$ cat src/rtl/npc_pkg.sv
// Shared types for the next-PC redirect unit: op kinds, FSM states, link registers.
// Latency: n/a (types only).  Backpressure: n/a.
package npc_pkg;

    typedef enum logic [1:0] {
        OP_NONE,
        OP_BR,
        OP_JAL,
        OP_JALR
    } op_kind_e;

    typedef enum logic {
        S_IDLE,
        S_HOLD
    } state_e;

    localparam logic [4:0] LINK_X1 = 5'd1;
    localparam logic [4:0] LINK_X5 = 5'd5;

    function automatic logic is_link(input logic [4:0] r);
        return (r == LINK_X1) || (r == LINK_X5);
    endfunction

endpackage

$ cat src/rtl/npc_redirect_unit_if.sv
// Execute-to-redirect and redirect-to-fetch signal bundle; slave is the unit, master its environment.
// Latency: n/a (wiring only).  Backpressure: in_ready / redir_ready carried here.
interface npc_redirect_unit_if #(
    parameter int XLEN = 32
);
    logic            in_valid;
    logic            in_ready;
    logic [XLEN-1:0] pc;
    logic [XLEN-1:0] imm;
    logic [XLEN-1:0] alu_result;
    logic            branch_en;
    logic            jal_en;
    logic            jalr_en;
    logic [4:0]      rd;
    logic [4:0]      rs1;
    logic            flush;
    logic            redir_valid;
    logic            redir_ready;
    logic [XLEN-1:0] redir_pc;
    logic [XLEN-1:0] link_pc;
    logic            misalign;
    logic            ras_mispredict;

    modport master (
        output in_valid, pc, imm, alu_result, branch_en, jal_en, jalr_en, rd, rs1, flush, redir_ready,
        input  in_ready, redir_valid, redir_pc, link_pc, misalign, ras_mispredict
    );

    modport slave (
        input  in_valid, pc, imm, alu_result, branch_en, jal_en, jalr_en, rd, rs1, flush, redir_ready,
        output in_ready, redir_valid, redir_pc, link_pc, misalign, ras_mispredict
    );
endinterface

$ cat src/rtl/npc_ras.sv
// Circular return-address stack; overflow overwrites the oldest entry, pop on empty is ignored.
// Latency: top_dat combinational from state, push/pop take effect next cycle.  Backpressure: none.
module npc_ras #(
    parameter int XLEN  = 32,
    parameter int DEPTH = 4
) (
    input  logic            clk,
    input  logic            reset,
    input  logic            push_vld,
    input  logic            pop_vld,
    input  logic [XLEN-1:0] push_dat,
    output logic            top_vld,
    output logic [XLEN-1:0] top_dat
);
    localparam int PW = $clog2(DEPTH);

    logic [XLEN-1:0] mem_q [DEPTH];
    logic [PW-1:0]   wr_ptr_q;
    logic [PW-1:0]   top_ptr;
    logic [PW:0]     count_q;
    logic            do_pop;

    assign top_ptr = wr_ptr_q - PW'(1);
    assign top_vld = (count_q != '0);
    assign top_dat = mem_q[top_ptr];
    assign do_pop  = pop_vld && top_vld;

    always_ff @(posedge clk) begin
        if (reset) begin
            wr_ptr_q <= '0;
            count_q  <= '0;
        end else if (do_pop && !push_vld) begin
            wr_ptr_q <= top_ptr;
            count_q  <= count_q - (PW+1)'(1);
        end else if (push_vld && !do_pop) begin
            wr_ptr_q <= wr_ptr_q + PW'(1);
            if (count_q != (PW+1)'(DEPTH))
                count_q <= count_q + (PW+1)'(1);
        end
    end

    // Pop-then-push replaces the top entry in place; pointers stay put.
    always_ff @(posedge clk) begin
        if (push_vld) begin
            if (do_pop)
                mem_q[top_ptr] <= push_dat;
            else
                mem_q[wr_ptr_q] <= push_dat;
        end
    end

endmodule

$ cat src/rtl/npc_redirect_unit.sv
// Next-PC calculator: target, link and misalign for branch/jal/jalr, held as a registered redirect.
// Latency 1 cycle; result held until redir_ready, in_ready = !flush && (!redir_valid || redir_ready).
// Optional return-address stack compiled in with MSPU_NPC_RAS_EN.
module npc_redirect_unit
    import npc_pkg::*;
#(
    parameter int XLEN       = 32,
    parameter int INSN_BYTES = 4,
    parameter int RAS_DEPTH  = 4
) (
    input  logic                clk,
    input  logic                reset,
    npc_redirect_unit_if.slave  bus
);
    localparam logic [XLEN-1:0] STEP       = XLEN'(INSN_BYTES);
    localparam logic [XLEN-1:0] ALIGN_MASK = XLEN'(INSN_BYTES - 1);

    typedef struct packed {
        logic [XLEN-1:0] redir_pc;
        logic [XLEN-1:0] link_pc;
        logic            misalign;
        logic            ras_mispredict;
    } res_t;

    op_kind_e        op_kind;
    state_e          state_q, state_d;
    res_t            res_q, res_d;
    logic            redir_valid;
    logic            in_ready;
    logic            accept;
    logic            jump_like;
    logic [XLEN-1:0] link_next;
    logic [XLEN-1:0] target;
    logic            ras_mis_d;

    always_comb begin
        op_kind = OP_NONE;
        if (bus.branch_en)
            op_kind = OP_BR;
        else if (bus.jal_en)
            op_kind = OP_JAL;
        else if (bus.jalr_en)
            op_kind = OP_JALR;
    end

    assign link_next = bus.pc + STEP;

    always_comb begin
        target    = link_next;
        jump_like = 1'b0;
        case (op_kind)
            OP_BR: begin
                if (bus.alu_result[0]) begin
                    target    = bus.pc + bus.imm;
                    jump_like = 1'b1;
                end
            end
            OP_JAL: begin
                target    = bus.pc + bus.imm;
                jump_like = 1'b1;
            end
            OP_JALR: begin
                target    = {bus.alu_result[XLEN-1:1], 1'b0};
                jump_like = 1'b1;
            end
            default: ;
        endcase
    end

    assign in_ready = !bus.flush && (!redir_valid || bus.redir_ready);
    assign accept   = bus.in_valid && in_ready && (op_kind != OP_NONE);

`ifdef MSPU_NPC_RAS_EN
    logic            rd_link, rs1_link;
    logic            ras_push, ras_pop;
    logic            ras_top_vld;
    logic [XLEN-1:0] ras_top_dat;

    assign rd_link  = is_link(bus.rd);
    assign rs1_link = is_link(bus.rs1);
    assign ras_push = accept && ((op_kind == OP_JAL) || (op_kind == OP_JALR)) && rd_link;
    // jalr x1,x1 / x5,x5 is a plain call: push only, no pop.
    assign ras_pop  = accept && (op_kind == OP_JALR) && rs1_link && (!rd_link || (bus.rd != bus.rs1));

    npc_ras #(
        .XLEN  (XLEN),
        .DEPTH (RAS_DEPTH)
    ) u_ras (
        .clk      (clk),
        .reset    (reset),
        .push_vld (ras_push),
        .pop_vld  (ras_pop),
        .push_dat (link_next),
        .top_vld  (ras_top_vld),
        .top_dat  (ras_top_dat)
    );

    assign ras_mis_d = ras_pop && ras_top_vld && (ras_top_dat != target);
`else
    logic unused_ras;
    assign unused_ras = ^{bus.rd, bus.rs1};
    assign ras_mis_d  = 1'b0;
`endif

    always_comb begin
        res_d.redir_pc       = target;
        res_d.link_pc        = link_next;
        res_d.misalign       = jump_like && ((target & ALIGN_MASK) != '0);
        res_d.ras_mispredict = ras_mis_d;
    end

    always_ff @(posedge clk) begin
        if (reset)
            state_q <= S_IDLE;
        else
            state_q <= state_d;
    end

    always_comb begin
        state_d = state_q;
        if (bus.flush) begin
            state_d = S_IDLE;
        end else begin
            case (state_q)
                S_IDLE:  if (accept) state_d = S_HOLD;
                S_HOLD:  if (bus.redir_ready && !accept) state_d = S_IDLE;
                default: state_d = S_IDLE;
            endcase
        end
    end

    always_comb begin
        redir_valid = (state_q == S_HOLD);
    end

    // Payload only loads on accept, so it stays stable while fetch stalls.
    always_ff @(posedge clk) begin
        if (reset)
            res_q <= '0;
        else if (accept)
            res_q <= res_d;
    end

    assign bus.in_ready       = in_ready;
    assign bus.redir_valid    = redir_valid;
    assign bus.redir_pc       = res_q.redir_pc;
    assign bus.link_pc        = res_q.link_pc;
    assign bus.misalign       = res_q.misalign;
    assign bus.ras_mispredict = res_q.ras_mispredict;

endmodule

$ cat src/flat_wrapper.sv
// flat-port wrapper written by rule: the top's interface ports become plain ports
module npc_redirect_unit_flat import npc_pkg::*;
#(
    parameter int XLEN       = 32,
    parameter int INSN_BYTES = 4,
    parameter int RAS_DEPTH  = 4
)
  (clk, reset, bus_in_valid, bus_pc, bus_imm, bus_alu_result, bus_branch_en, bus_jal_en, bus_jalr_en, bus_rd, bus_rs1, bus_flush, bus_redir_ready, bus_in_ready, bus_redir_valid, bus_redir_pc, bus_link_pc, bus_misalign, bus_ras_mispredict);
  npc_redirect_unit_if #(.XLEN(XLEN)) bus_i ();
  input  logic clk;
  input  logic reset;
  input wire logic [$bits(bus_i.in_valid)-1:0] bus_in_valid;
  input wire logic [$bits(bus_i.pc)-1:0] bus_pc;
  input wire logic [$bits(bus_i.imm)-1:0] bus_imm;
  input wire logic [$bits(bus_i.alu_result)-1:0] bus_alu_result;
  input wire logic [$bits(bus_i.branch_en)-1:0] bus_branch_en;
  input wire logic [$bits(bus_i.jal_en)-1:0] bus_jal_en;
  input wire logic [$bits(bus_i.jalr_en)-1:0] bus_jalr_en;
  input wire logic [$bits(bus_i.rd)-1:0] bus_rd;
  input wire logic [$bits(bus_i.rs1)-1:0] bus_rs1;
  input wire logic [$bits(bus_i.flush)-1:0] bus_flush;
  input wire logic [$bits(bus_i.redir_ready)-1:0] bus_redir_ready;
  output wire logic [$bits(bus_i.in_ready)-1:0] bus_in_ready;
  output wire logic [$bits(bus_i.redir_valid)-1:0] bus_redir_valid;
  output wire logic [$bits(bus_i.redir_pc)-1:0] bus_redir_pc;
  output wire logic [$bits(bus_i.link_pc)-1:0] bus_link_pc;
  output wire logic [$bits(bus_i.misalign)-1:0] bus_misalign;
  output wire logic [$bits(bus_i.ras_mispredict)-1:0] bus_ras_mispredict;
  assign bus_i.in_valid = bus_in_valid;
  assign bus_i.pc = bus_pc;
  assign bus_i.imm = bus_imm;
  assign bus_i.alu_result = bus_alu_result;
  assign bus_i.branch_en = bus_branch_en;
  assign bus_i.jal_en = bus_jal_en;
  assign bus_i.jalr_en = bus_jalr_en;
  assign bus_i.rd = bus_rd;
  assign bus_i.rs1 = bus_rs1;
  assign bus_i.flush = bus_flush;
  assign bus_i.redir_ready = bus_redir_ready;
  assign bus_in_ready = bus_i.in_ready;
  assign bus_redir_valid = bus_i.redir_valid;
  assign bus_redir_pc = bus_i.redir_pc;
  assign bus_link_pc = bus_i.link_pc;
  assign bus_misalign = bus_i.misalign;
  assign bus_ras_mispredict = bus_i.ras_mispredict;
  npc_redirect_unit #(.XLEN(XLEN), .INSN_BYTES(INSN_BYTES), .RAS_DEPTH(RAS_DEPTH)) u_core (.clk(clk), .reset(reset), .bus(bus_i));
endmodule
$ cat config.mk
export PLATFORM = asap7
export DESIGN_NAME = npc_redirect_unit_flat
export DESIGN_NICKNAME = d
export VERILOG_FILES = /design/src/rtl/npc_pkg.sv /design/src/rtl/npc_redirect_unit_if.sv /design/src/rtl/npc_ras.sv /design/src/rtl/npc_redirect_unit.sv /design/src/flat_wrapper.sv
export SDC_FILE = /design/constraint.sdc
export NUM_CORES = 1
export LEC_CHECK = 0
export ABC_AREA = 1
export BUFFER_PORTS_ARGS = -buffer_cell BUFx4_ASAP7_75t_R
export CAP_MARGIN = 20
export CORE_MARGIN = 2.5
export CORE_UTILIZATION = 55
export CORNER = TC
export DETAILED_ROUTE_END_ITERATION = 7
export PLACE_DENSITY = 0.82
export SYNTH_ARGS = -nofsm -noshare
export SYNTH_HDL_FRONTEND = slang
export SYNTH_SLANG_ARGS = --single-unit
$ cat constraint.sdc
# times in ps, capacitances in fF
create_clock -name clk -period 405 [get_ports clk]
set_input_delay 81 -clock clk [delete_from_list [all_inputs] [get_ports clk]]
set_output_delay 81 -clock clk [all_outputs]
set_load 2 [all_outputs]
=== Word-level counts from Yosys, hierarchy flattened ===
Cells that the tools add are included.

* Add/subtract/negate cells: 2
* Mux-type cells: 10
* Bitwise gates (word level): 1
* Eq/ne operators: 3
* Reductions and logical operators: 13

{| class="wikitable"
|+ Operators by type and width
! kind !! count
|-
| 32-bit one-hot mux with 3 select lines || 1
|-
| 32-bit by 3-bit adder with 32-bit output, second input constant || 1
|-
| 32-bit adder || 1
|-
| 32-bit two-way mux || 1
|-
| 32-bit nonzero test || 1
|-
| 2-bit two-way mux || 3
|-
| 1-bit logical AND || 5
|-
| 2-bit == test, second input constant || 2
|-
| 1-bit one-hot mux with 2 select lines || 2
|-
| 2-bit OR reduction || 2
|-
| 1-bit zero test || 3
|-
| 1-bit two-way mux || 3
|-
| 2-bit by 1-bit == test with 1-bit output, second input constant || 1
|-
| 2-bit nonzero test || 1
|-
| 1-bit logical OR || 1
|-
| 1-bit NOT || 1
|}

* Bits in registers: 66
* Input port bits: 114
* Output and inout port bits: 68
* Logic and storage cells: 33

=== Logic depth before layout (Yosys ltp) ===
Gate-level depths: netlist of the first run.

* Depth in word-level cells: 9
* Gate-level depth with buffers: 13

=== Worst setup path after synthesis of the first run ===
Ideal clock, no wire load.

* Path type: input -> register
* From: in bus_pc[0]
* To: reg u_core.res_q, in the netlist u_core.bus.redir_pc[28]
* Arrival: 311.7 ps
* Setup time: 20.7 ps
* Stages on the path: 11
* Setup slack: 72.7 ps
* Buffers on the path: 0
* Cell sequence: NAND2x1 FAx1 NAND3x1 NAND2x1 AOI21x1 OAI21x1 NAND2x1 NAND2x1 NOR2x1 OAI21x1 AOI21x1

* Word-level cells in the longest chain between the ends: 3
* Elaborated cells on any way between the ends: 4

{| class="wikitable"
|+ Ends and longest elaborated chain
! item !! RTL line !! source
|-
| start, declared || flat_wrapper.sv:13 || <nowiki>input wire logic [$bits(bus_i.pc)-1:0] bus_pc;</nowiki>
|-
| 32-bit by 3-bit adder with 32-bit output / 32-bit adder (equally long branches) || npc_redirect_unit.sv:46, npc_redirect_unit.sv:54, npc_redirect_unit.sv:59 ||
|-
| 32-bit two-way mux || npc_redirect_unit.sv:53 || <nowiki>if (bus.alu_result[0]) begin</nowiki>
|-
| 32-bit one-hot mux with 3 select lines (*) || npc_redirect_unit.sv:51 || <nowiki>case (op_kind)</nowiki>
|-
| end signal, assigned || npc_redirect_unit.sv:141 || <nowiki>res_q <= res_d;</nowiki>
|-
| end, declared || npc_redirect_unit.sv:27 || <nowiki>res_t res_q, res_d;</nowiki>
|}

Mark *: on every way between the ends. The rest lies on a longest branch, timed or not.
A chain may end at the register's enable or synchronous reset.

=== Worst setup path in the final report of the first run ===
* From: in bus_pc[0]
* To: reg u_core.res_q, in the netlist u_core.bus.redir_pc[16]

Same word-level chain as after synthesis.

==> results of run 1 <==
## power groups by stage
stage	sequential [mW]	combinational, mW	clock, mW
floorplan	0.223	0.230	0
global placement	0.223	0.308	0
global route	0.216	0.325	0.204
detailed placement	0.223	0.311	0
finish	0.215	0.310	0.197
CTS	0.215	0.311	0.198
## area by class of cell
class / count / area (µm²)
multi-input combinational: 653 / 72.1
fill: 1085 / 57.2
sequential: 66 / 19.2
timing repair buffer: 183 / 18.6
inverter: 151 / 6.65
tap: 98 / 2.86
clock buffer: 16 / 2.60
tie: 1 / 0.0437
## cell usage in the layout, fill, tap and decap left out, types with 8 or more instances in the layout
cell type | Yosys | layout
AND2x2 | 44 | 44
AND3x1 | 8 | 8
AO21x1 | 57 | 57
AOI21x1 | 100 | 100
AOI221x1 | 10 | 10
BUFx3 | 10 | 11
BUFx4 | 0 | 179
DFFHQNx1 | 66 | 66
INVx1 | 150 | 149
NAND2x1 | 93 | 93
NOR2x1 | 74 | 74
NOR3x1 | 10 | 10
OA21x2 | 86 | 86
OAI21x1 | 47 | 47
XNOR2x2 | 35 | 35
XOR2x2 | 35 | 35
## synthesized netlist by cell type, types with 6 or more instances
cell,instances,area [µm²]
OA211x2,6,0.700
OA21x2,86,8.78
BUFx6f,6,0.875
AO21x1,57,4.99
INVx1,150,6.56
AOI21x1,100,11.7
AND2x2,44,3.85
NAND3x1,6,0.962
XOR2x2,35,5.61
AND3x1,8,0.700
OR3x1,6,0.525
XNOR2x2,35,5.61
BUFx2,25,1.82
OAI21x1,47,5.48
NOR2x1,74,6.47
NAND2x1,93,8.14
AO221x1,7,1.02
NOR3x1,10,1.60
BUFx3,10,0.875
AOI221x1,10,2.04
DFFHQNx1,66,19.2
## path summary, 6_finish.rpt
kind | start | endpoint | slack [ps] | depth (start not counted)
setup / recovery | bus_pc[0] | u_core.bus.redir_pc[16]$_SDFFE_PP0P_ | 102 | 11
hold reg to reg | u_core.bus.redir_pc[7]$_SDFFE_PP0P_ | u_core.bus.redir_pc[7]$_SDFFE_PP0P_ | 62 | 1
setup reg to reg | u_core.bus.redir_valid$_SDFF_PP0_ | u_core.bus.redir_pc[15]$_SDFFE_PP0P_ | 108 | 6
hold / removal | bus_alu_result[22] | u_core.bus.redir_pc[22]$_SDFFE_PP0P_ | 49 | 3
## sequential cells by signal (all words and copies together), names as in the netlist
| signal | flops |
|---|---|
| u_core.bus.redir_valid | 1 |
| u_core.bus.misalign | 1 |
| u_core.bus.redir_pc | 32 |
| u_core.bus.link_pc | 32 |
## kinds of logic after synthesis
logic type / after synthesis
AO/OA/AOI/OAI: 318
buffers and inverters: 195
other: 1
flip-flops: 66
AND/OR/NAND/NOR: 262
XOR/XNOR: 71
adder cells (fa/ha/maj): 2
## worst max-delay path: stages
cell and delay [ps]:
BUFx4 26, NAND2x1 22, FAx1 37, NAND3x1 38
NAND2x1 22, AOI21x1 20, BUFx3 24, OAI21x1 16
AND2x2 24, OA21x2 23, OA21x2 23
## routing by layer
| metal | global-route usage (%) | wire (µm) | vias up |
|---|---|---|---|
| M6 | 0 | 0 | 0 |
| M7 | 0 | 0 | - |
| M5 | 4.57 | 212 | 0 |
| M1 | - | - | 3259 |
| M2 | 20.4 | 974 | 4264 |
| M3 | 16.3 | 1110 | 501 |
| M4 | 2.70 | 310 | 126 |
==> key figures, run 1 <==
Yosys
  • Mapped Cells: 915
  • Cell area after synthesis: 102 µm²
  • Largest family of logic cells by synthesized area: compound AO/OA/AOI/OAI gates
  • Async SR Flop Fraction: 0%
  • Synthesized Nets: 1030
  • XOR/XNOR Fraction of Synth Area: 11.2%
  • Avg Cell Area, Syn: 0.111 µm²
  • Yosys cell types: 38
  • Simple-Gate Fraction of Synth Area: 24.6%
  • Post-synthesis adder-cell area fraction: 0.329%
  • Post-synthesis sequential area ratio: 18.9%
  • FF+latch count, synth: 66
  • Synth warn: 1
  • Main synth FF type: DFFHQNx1
  • Compound-gate portion of the synthesized area: 34.7%

Timing
  • Headroom to the max-slew limit: 58.1%
  • Final min period: 303 ps
  • Fin. max-slew vios: 0
  • Setup TNS: 0 ps
  • Worst-Margin Slew: 134 ps
  • Crit share post-route: 74.9%
  • Clock Skews: 4.03 ps
  • Unrepaired setup endpoints after global routing: no
  • Hold WS: 49.3 ps
  • Final setup viols: 0
  • Fin worst setup slack: 102 ps
  • Max Fclk: 3300 MHz
  • Final hold viol count: 0

Floorplan
  • Die W: 18.6 µm
  • Initial Util: 56.9%
  • Core area: 179 µm²
  • Row count: 49
  • I/O pin cnt: 182
  • Die span in y: 18.6 µm
  • Die ar.: 347 µm²

Place
  • Placed Cells: 1152
  • Pre-CTS setup slack: 36.9 ps
  • GPL Wtd Cong: 0.577
  • Placed cell areas: 120 µm²
  • Post-DP HPWL: 2290 µm
  • Buffers on Ports: 170

Layout
  • Share of cells above drive strength 1: 39.5%
  • Final instance area: 122 µm²
  • Area grow syn2layout: 19.8%
  • Finished Core Util: 68.1%
  • Number of diodes: 0
  • Final net count: 1180
  • Finished Layout Cells: 1168

CTS
  • CTS resizes: 0
  • Clock sink total: 66
  • Hold_buf cts: 0
  • Number of H-tree levels: 3
  • Total CTS buffers: 9
  • CTS tree: done
  • Setup Fix Bufs, Post-CTS: 0
  • Clk root buf: BUFx4
  • Clock Path Buffers: 2
  • Worst-path clk slew: 22 ps
  • Clk Latency, worst-skew pair: 63 ps

Outcome
  • Outcome: complete, no violations

Detailed routing
  • Initial DRC Count: 171
  • Drt drc: 0
  • DRT Pass-1 Iters: 4
  • WL/cell: 2.23 µm
  • Total Wirelength: 2610 µm
  • Vias: 8150
  • Post-route ant nets: 0
  • Vias/cell: 6.98

Power and ir drop
  • Switching Share: 33.6%
  • Sw Pwr: 0.243 mW
  • Power per cell area: 5920 nW/µm²
  • Total Power: 0.723 mW
  • Worst vdd ir: 2830 µV
  • Pleak: 105 nW
  • P_int: 0.480 mW
  • Reg power frac: 29.8%
  • Clock group share of total power: 27.3%
  • Combinational share of power: 42.9%

Setup path
  • Critical Path RT: 462 ps
  • Worst path arrival time: 360 ps
  • Startpoint class of the critical path: input port
  • Worst Setup End Kind: flip-flop
  • Critical Path Fanout Max: 4
  • Kind of critical path: input port to flip-flop

Global routing
  • Global-route wire length before repair: 3940 µm
  • Tot GR Track Use: 8.96%
  • Grt ovf: 0
  • Largest net degree at the start of global routing: 48
  • Vias in the first global route: 7574

Worst hold path
  • Hold WC Path Type: input port to flip-flop

Run
  • Max capacitance violation total: 0
(Power assumes the default switching activity.)
==> inputs of run 2 (changes only) <==
--- a/config.mk
+++ b/config.mk
@@ -5,14 +5,14 @@
 export SDC_FILE = /design/constraint.sdc
 export NUM_CORES = 1
 export LEC_CHECK = 0
-export ABC_AREA = 1
+export ABC_AREA = 0
 export BUFFER_PORTS_ARGS = -buffer_cell BUFx4_ASAP7_75t_R
 export CAP_MARGIN = 20
 export CORE_MARGIN = 2.5
 export CORE_UTILIZATION = 55
 export CORNER = TC
 export DETAILED_ROUTE_END_ITERATION = 7
-export PLACE_DENSITY = 0.82
+export PLACE_DENSITY = 0.84
 export SYNTH_ARGS = -nofsm -noshare
 export SYNTH_HDL_FRONTEND = slang
 export SYNTH_SLANG_ARGS = --single-unit
==> constraint.sdc (replaced) <==
# times in ps, capacitances in fF
create_clock -name clk -period 320 [get_ports clk]
set_input_delay 64 -clock clk [delete_from_list [all_inputs] [get_ports clk]]
set_output_delay 64 -clock clk [all_outputs]
set_load 2 [all_outputs]
==> key figures, run 2 <==
Detailed routing
  • WL/cell: 2.38 µm (was 2.23 µm)
  • Total Wirelength: 2590 µm (was 2610 µm)
  • Vias/cell: 7.27 (was 6.98)
  • WL M2: 837 µm (was 974 µm)
  • Initial DRC Count: 160 (was 171)
  • DRT Pass-1 Iters: 4 (unchanged)
  • Vias: 7930 (was 8150)
  • Drt drc: 0 (unchanged)
  • M3 wire length: 1190 µm (was 1110 µm)
  • M4 Wirelength: 364 µm (was 310 µm)
  • Post-route ant nets: 0 (unchanged)

Global routing
  • Global-route wire length before repair: 3860 µm (was 3940 µm)
  • Grt ovf: 0 (unchanged)
  • Tot GR Track Use: 9.87% (was 8.96%)
  • Largest net degree at the start of global routing: 35 (was 48)
  • Vias in the first global route: 7508 (was 7574)

Timing
  • Unrepaired setup endpoints after global routing: yes (was no)
  • Fin. max-slew vios: 0 (unchanged)
  • Fin worst setup slack: -3.40 ps (was 102 ps)
  • Worst-Margin Slew: 76.6 ps (was 134 ps)
  • Crit share post-route: 101%
  • Headroom to the max-slew limit: 76.1% (was 58.1%)
  • Final setup viols: 2 (was 0)
  • Final min period: 323 ps
  • Max Fclk: 3090 MHz
  • Clock Skews: 3.50 ps (was 4.03 ps)
  • Final hold viol count: 0 (unchanged)
  • Hold WS: 14.7 ps (was 49.3 ps)

Layout
  • Area grow syn2layout: 39.2% (was 19.8%)
  • Final instance area: 119 µm² (was 122 µm²)
  • Share of cells above drive strength 1: 62.3% (was 39.5%)
  • Fill cells: 701 (was 1085)
  • Number of diodes: 0 (unchanged)
  • Final net count: 1111 (was 1180)
  • Commonest non-fill, non-tap cell in the layout: BUFx4 (unchanged)
  • Finished Core Util: 79.0% (was 68.1%)
  • Most frequent cells in the layout: BUFx4, BUFx3, INVx1, OA211x2, DFFHQNx1 (was BUFx4, INVx1, AOI21x1, NAND2x1, OA21x2)

Place
  • Post-DP HPWL: 2140 µm (was 2290 µm)
  • Buffers on Ports: 170 (unchanged)
  • Placed cell areas: 116 µm² (was 120 µm²)
  • GPL Wtd Cong: 0.569 (was 0.577)

CTS
  • Clk Latency, worst-skew pair: 63 ps (about the same)
  • Clock sink total: 66 (unchanged)
  • CTS tree: done (unchanged)
  • Clock Path Buffers: 2 (unchanged)
  • Total CTS buffers: 9 (unchanged)
  • Number of H-tree levels: 3 (unchanged)
  • Worst-path clk slew: 25 ps (was 22 ps)
  • Clk root buf: BUFx4 (unchanged)

Yosys
  • Post-synthesis sequential area ratio: 22.6% (was 18.9%)
  • Synthesized Nets: 824 (was 1030)
  • Async SR Flop Fraction: 0% (unchanged)
  • FF+latch count, synth: 66 (unchanged)
  • Count leader, synth: INVx1 (unchanged)
  • Synth warn: 1 (unchanged)
  • Largest area contributor in the netlist: DFFHQNx1 (unchanged)
  • Largest cells by area after synthesis: DFFHQNx1, OA211x2, XOR2x2 (was DFFHQNx1, AOI21x1, OA21x2)
  • Cell area after synthesis: 85.3 µm² (was 102 µm²)
  • Main synth FF type: DFFHQNx1 (unchanged)
  • Yosys top cell area share: 22.6% (was 18.9%)
  • Avg Cell Area, Syn: 0.120 µm² (was 0.111 µm²)
  • Top cells by count, synth: INVx1, OA211x2, DFFHQNx1, AO21x1 (was INVx1, AOI21x1, NAND2x1, OA21x2, NOR2x1)
  • Mapped Cells: 709 (was 915)
  • Yosys cell types: 39 (was 38)

Outcome
  • Outcome: complete, but fails checks (was complete, no violations)
  • Failing checks: setup timing

Floorplan
  • Die ar.: 305 µm² (was 347 µm²)
  • Die span in y: 17.5 µm (was 18.6 µm)
  • Die W: 17.5 µm (was 18.6 µm)
  • Core area: 150 µm² (was 179 µm²)
  • I/O pin cnt: 182 (unchanged)
  • Initial Util: 56.7% (was 56.9%)
  • Row count: 45 (was 49)

Power and ir drop
  • Power per cell area: 7320 nW/µm² (was 5920 nW/µm²)
  • Total Power: 0.869 mW (was 0.723 mW)
  • Worst vdd ir: 2750 µV (was 2830 µV)
  • Pleak: 113 nW (was 105 nW)

Worst hold path
  • Hold WC Path Type: input port to flip-flop (unchanged)

Run
  • Max capacitance violation total: 0 (unchanged)

Setup path
  • Critical Path Fanout Max: 5 (was 4)
  • Kind of critical path: input port to flip-flop (unchanged)
  • Worst path arrival time: 373 ps (was 360 ps)
  • Critical Path RT: 370 ps (was 462 ps)
  • Worst Setup End Kind: flip-flop (unchanged)
  • Startpoint class of the critical path: input port (unchanged)
## run 2: changes by cell type after synthesis, sizes merged, moves of 16 or more
cell,delta
XOR2,+16
NAND2,-47
MAJ,+25
OA211,+65
AOI21,-92
OAI21,-40
AO221,+24
INV,-62
OA21,-56
NOR2,-64
AND3,+21
## run 2: worst paths after layout
| check | from | end | slack (ps) | cells past startpoint |
|---|---|---|---|---|
| worst max-delay path | bus_imm[1] | u_core.bus.redir_pc[28]$_SDFFE_PP0P_ | -3 | 12 |
| worst min-delay path | reset | u_core.bus.redir_pc[5]$_SDFFE_PP0P_ | 15 | 2 |
| worst max register to register | u_core.bus.redir_valid$_SDFF_PP0_ | u_core.bus.redir_pc[14]$_SDFFE_PP0P_ | 40 | 6 |
| worst min register to register | u_core.bus.redir_pc[5]$_SDFFE_PP0P_ | u_core.bus.redir_pc[5]$_SDFFE_PP0P_ | 59 | 1 |
## run 2: cells by family after synthesis
kind of cell / count (synthesis) / synth area share, %
compound gates: 218 / 29.3
simple gates: 181 / 19.6
flops: 66 / 22.6
other cells: 1 / 0.0513
fa+ha+maj: 27 / 4.26
buf+inv: 132 / 8.38
xor+xnor: 84 / 15.8
## run 2: per-stage QoR
step | TNS [ps] | worst slack, ps | cells
finish | -5.04 | -3.40 | 1091
global route | -11.2 | -6.34 | 1091
CTS | -1.97 | -1.97 | 1085
detailed placement | -1993 | -92.1 | 1064
global placement | -1850 | -84.4 | 1064
floorplan | -805 | -78.7 | 709
## run 2: timing repair
item                                   CTS  global route
gates resized for setup                 16             1
setup buffers                            5             6
setup endpoints to repair               13             4
endpoints found under the hold margin    0             0
pin swaps                               29            23
hold buffers                             0             0
## run 2: layout make-up
type                       instances  area [µm²]  share of cell area [%]
timing repair buffer             319        31.8                    26.8
clock buffer                      11        1.33                    1.12
sequential                        66        19.2                    16.2
multi-input combinational        510        59.3                    49.9
tap                               90        2.62                    2.21
inverter                          89        3.97                    3.34
clock inverter                     5       0.423                   0.356
tie                                1      0.0437                  0.0368
## run 2: metal layers
layer	global-route usage [%]	up-vias	part of all wire, %
M3	19.6	617	46
M5	4.90	4	7.4
M1	-	3045	-
M4	4.32	118	14
M7	0.187	-	0.19
M6	0	4	0
M2	19.3	4142	32
## run 2: power breakdown
part	total [mW]	switching (mW)	internal [mW]
Combinational	0.408	0.170	0.238
Clock	0.184	0.0997	0.0842
Sequential	0.277	0.00773	0.269
Total	0.869	0.277	0.592
## run 2: worst max-delay path, cell delays in order
cell	delay, ps
BUFx4f	16
INVx3	8
FAx1	25
MAJx3	41
MAJx2	29
AOI21x1	19
OAI21x1	15
AO21x2	34
AO21x2	33
AO221x1	33
XOR2x2	34
AO21x1	18
==> inputs of run 3 (changes only) <==
--- a/config.mk
+++ b/config.mk
@@ -9,10 +9,10 @@
 export BUFFER_PORTS_ARGS = -buffer_cell BUFx4_ASAP7_75t_R
 export CAP_MARGIN = 20
 export CORE_MARGIN = 2.5
-export CORE_UTILIZATION = 55
+export CORE_UTILIZATION = 40
 export CORNER = TC
 export DETAILED_ROUTE_END_ITERATION = 7
-export PLACE_DENSITY = 0.84
+export PLACE_DENSITY = 0.66
 export SYNTH_ARGS = -nofsm -noshare
 export SYNTH_HDL_FRONTEND = slang
 export SYNTH_SLANG_ARGS = --single-unit
==> key figures, run 3 (synthesis gave the netlist of run 2 again) <==
Floorplan
  • Core area: 208 µm² (was 150 µm²)
  • Initial Util: 41.0% (was 56.7%)
  • I/O pin cnt: 182 (unchanged)
  • Die ar.: 384 µm² (was 305 µm²)
  • Die W: 19.6 µm (was 17.5 µm)
  • Row count: 53 (was 45)
  • Die span in y: 19.6 µm (was 17.5 µm)

Power and ir drop
  • Worst vdd ir: 2740 µV (was 2750 µV)
  • Total Power: 0.920 mW (was 0.869 mW)
  • Power per cell area: 7590 nW/µm² (was 7320 nW/µm²)
  • Pleak: 116 nW (was 113 nW)

CTS
  • Clk root buf: BUFx4 (unchanged)
  • Hold_buf cts: 0 (unchanged)
  • Clk Latency, worst-skew pair: 63 ps (about the same)
  • Worst-path clk slew: 24 ps (was 25 ps)
  • Clock Path Buffers: 2 (unchanged)
  • Number of H-tree levels: 3 (unchanged)
  • Total CTS buffers: 9 (unchanged)
  • Clock sink total: 66 (unchanged)
  • CTS tree: done (unchanged)

Setup path
  • Cell repeated most along the worst path: AO221x1 (was AO21x2)
  • Worst path arrival time: 379 ps (was 373 ps)
  • R2R setup slack: 40 ps (about the same)
  • Worst r2r path cells: 6 (unchanged)
  • Kind of critical path: input port to flip-flop (unchanged)
  • Worst Setup End Kind: flip-flop (unchanged)
  • Critical Path RT: 379 ps (was 370 ps)
  • CP max stage cell: OA21x2 (was MAJx3)
  • Startpoint class of the critical path: input port (unchanged)
  • Buf/Inv on CP: 2 (unchanged)
  • Top Family by Delay on Critical Path: compound AO/OA/AOI/OAI gates (unchanged)
  • Crit path largest cell delay: 37 ps (was 41 ps)
  • Critical Path Fanout Max: 3 (was 5)
  • CP Cell Sequence: BUFx4 > BUFx6f > XOR2x2 > AND2x4 > AO221x1 > AO221x1 > AOI221x1 > OA21x2 > XNOR2x2 > AO21x1 > OA211x2 (was BUFx4f > INVx3 > FAx1 > MAJx3 > MAJx2 > AOI21x1 > OAI21x1 > AO21x2 > AO21x2 > AO221x1 > XOR2x2 > AO21x1)
  • RR Endpoint: u_core.bus.redir_pc[21]$_SDFFE_PP0P_ (was u_core.bus.redir_pc[14]$_SDFFE_PP0P_)
  • Reg2Reg Launch Point: u_core.bus.redir_valid$_SDFF_PP0_ (unchanged)

Global routing
  • Grt ovf: 0 (unchanged)
  • Vias in the first global route: 6984 (was 7508)
  • Largest net degree at the start of global routing: 38 (was 35)
  • Tot GR Track Use: 7.96% (was 9.87%)
  • Global-route wire length before repair: 3890 µm (was 3860 µm)

Timing
  • Max Fclk: 3130 MHz (was 3090 MHz)
  • Final hold viol count: 0 (unchanged)
  • Headroom to the max-slew limit: 77.0% (was 76.1%)
  • Worst-Margin Slew: 73.5 ps (was 76.6 ps)
  • Fin. max-slew vios: 0 (unchanged)
  • Final setup viols: 0 (was 2)
  • Clock Skews: 2.82 ps (was 3.50 ps)
  • Crit share post-route: 99.9% (was 101%)
  • Final min period: 320 ps (was 323 ps)
  • Unrepaired setup endpoints after global routing: yes (unchanged)

Layout
  • Most frequent cells in the layout: BUFx4, BUFx3, INVx1, OA211x2, DFFHQNx1 (unchanged)
  • Finished Core Util: 58.4% (was 79.0%)
  • Final net count: 1124 (was 1111)
  • Number of diodes: 0 (unchanged)
  • Share of cells above drive strength 1: 62.9% (was 62.3%)
  • Area grow syn2layout: 42.3% (was 39.2%)
  • Commonest non-fill, non-tap cell in the layout: BUFx4 (unchanged)

Detailed routing
  • Vias/cell: 6.96 (was 7.27)
  • Vias: 7788 (was 7930)
  • Drt drc: 0 (unchanged)
  • DRT Pass-1 Iters: 4 (unchanged)
  • WL/cell: 2.34 µm (was 2.38 µm)
  • Post-route ant nets: 0 (unchanged)
  • Total Wirelength: 2620 µm (was 2590 µm)
  • Initial DRC Count: 145 (was 160)

Run
  • Max capacitance violation total: 0 (unchanged)

Worst hold path
  • Hold Path End: u_core.bus.redir_pc[5]$_SDFFE_PP0P_ (unchanged)
  • Hold Path Depth: 2 (unchanged)
  • Hold WC Path Type: input port to flip-flop (unchanged)
  • Critical hold path startpoint: reset (unchanged)

Place
  • Post-DP HPWL: 2190 µm (was 2140 µm)
  • GPL Wtd Cong: 0.566 (was 0.569)
  • Buffers on Ports: 170 (unchanged)

Outcome
  • Outcome: complete, no violations (was complete, but fails checks)
## run 3: changes by cell type in the layout (fill, tap and decap cells not counted), sizes merged
cell,previous run,this run
BUF,330,344
INV,94,92
## run 3: through the flow
stage | hold WS [ps] | area [µm²] | setup slack [ps] | TNS [ps] | cells
after global routing | 12.4 | 121 | -1.60 | -2.75 | 1119
after detailed placement | 58.7 | 117 | -82.4 | -1943 | 1091
after floorplan | 55.8 | 86.1 | -78.7 | -805 | 709
after global placement | 57.9 | 117 | -79.8 | -1878 | 1091
final | 15.9 | 121 | 0.360 | 0 | 1119
after CTS | 13.3 | 121 | 0.581 | 0 | 1116
## run 3: layout make-up
class	count	area (µm²)
Clock buffer	12	2.00
Tap cell	106	3.09
Timing Repair Buffer	332	33.4
Clock inverter	3	0.292
Tie cell	1	0.0437
Sequential cell	66	19.2
Inverter	89	3.97
Fill cell	1203	86.6
Multi-Input combinational cell	510	59.3
## run 3: worst max-delay path by stage
| stage | cells after the start | from | endpoint | slack, ps |
|---|---|---|---|---|
| floorplan | 10 | bus_pc[2] | u_core.bus.redir_pc[31]$_SDFFE_PP0P_ | -79 |
| global placement | 12 | bus_pc[0] | u_core.bus.redir_pc[28]$_SDFFE_PP0P_ | -80 |
| detailed placement | 11 | bus_pc[0] | u_core.bus.redir_pc[21]$_SDFFE_PP0P_ | -82 |
| CTS | 11 | bus_pc[10] | u_core.bus.redir_pc[23]$_SDFFE_PP0P_ | 0.6 |
| global route | 11 | bus_pc[0] | u_core.bus.redir_pc[23]$_SDFFE_PP0P_ | -2 |
| finish | 11 | bus_pc[10] | u_core.bus.redir_pc[23]$_SDFFE_PP0P_ | 0.4 |
## run 3: layer usage
metal / up-vias / wire (µm) / track usage [%]
M7: - / 0 / 0
M6: 0 / 0 / 0
M2: 4138 / 1010 / 17.7
M1: 3072 / - / -
M4: 111 / 292 / 3.24
M3: 467 / 1120 / 14.2
M5: 0 / 195 / 4.00
## run 3: power breakdown
group | internal [mW] | leakage, nW | total [mW] | switching (mW)
clock | 0.131 | 3.17 | 0.233 | 0.102
combinational | 0.243 | 98.3 | 0.411 | 0.168
sequential | 0.269 | 14.8 | 0.277 | 0.00755
total | 0.643 | 116 | 0.920 | 0.277
## run 3: repair_timing
action,4_1_cts,5_1_grt
resized for setup,23,11
setup buffers,10,4
hold endpoints to repair,0,0
pin swaps,23,18
endpoints found under the setup margin,10,8
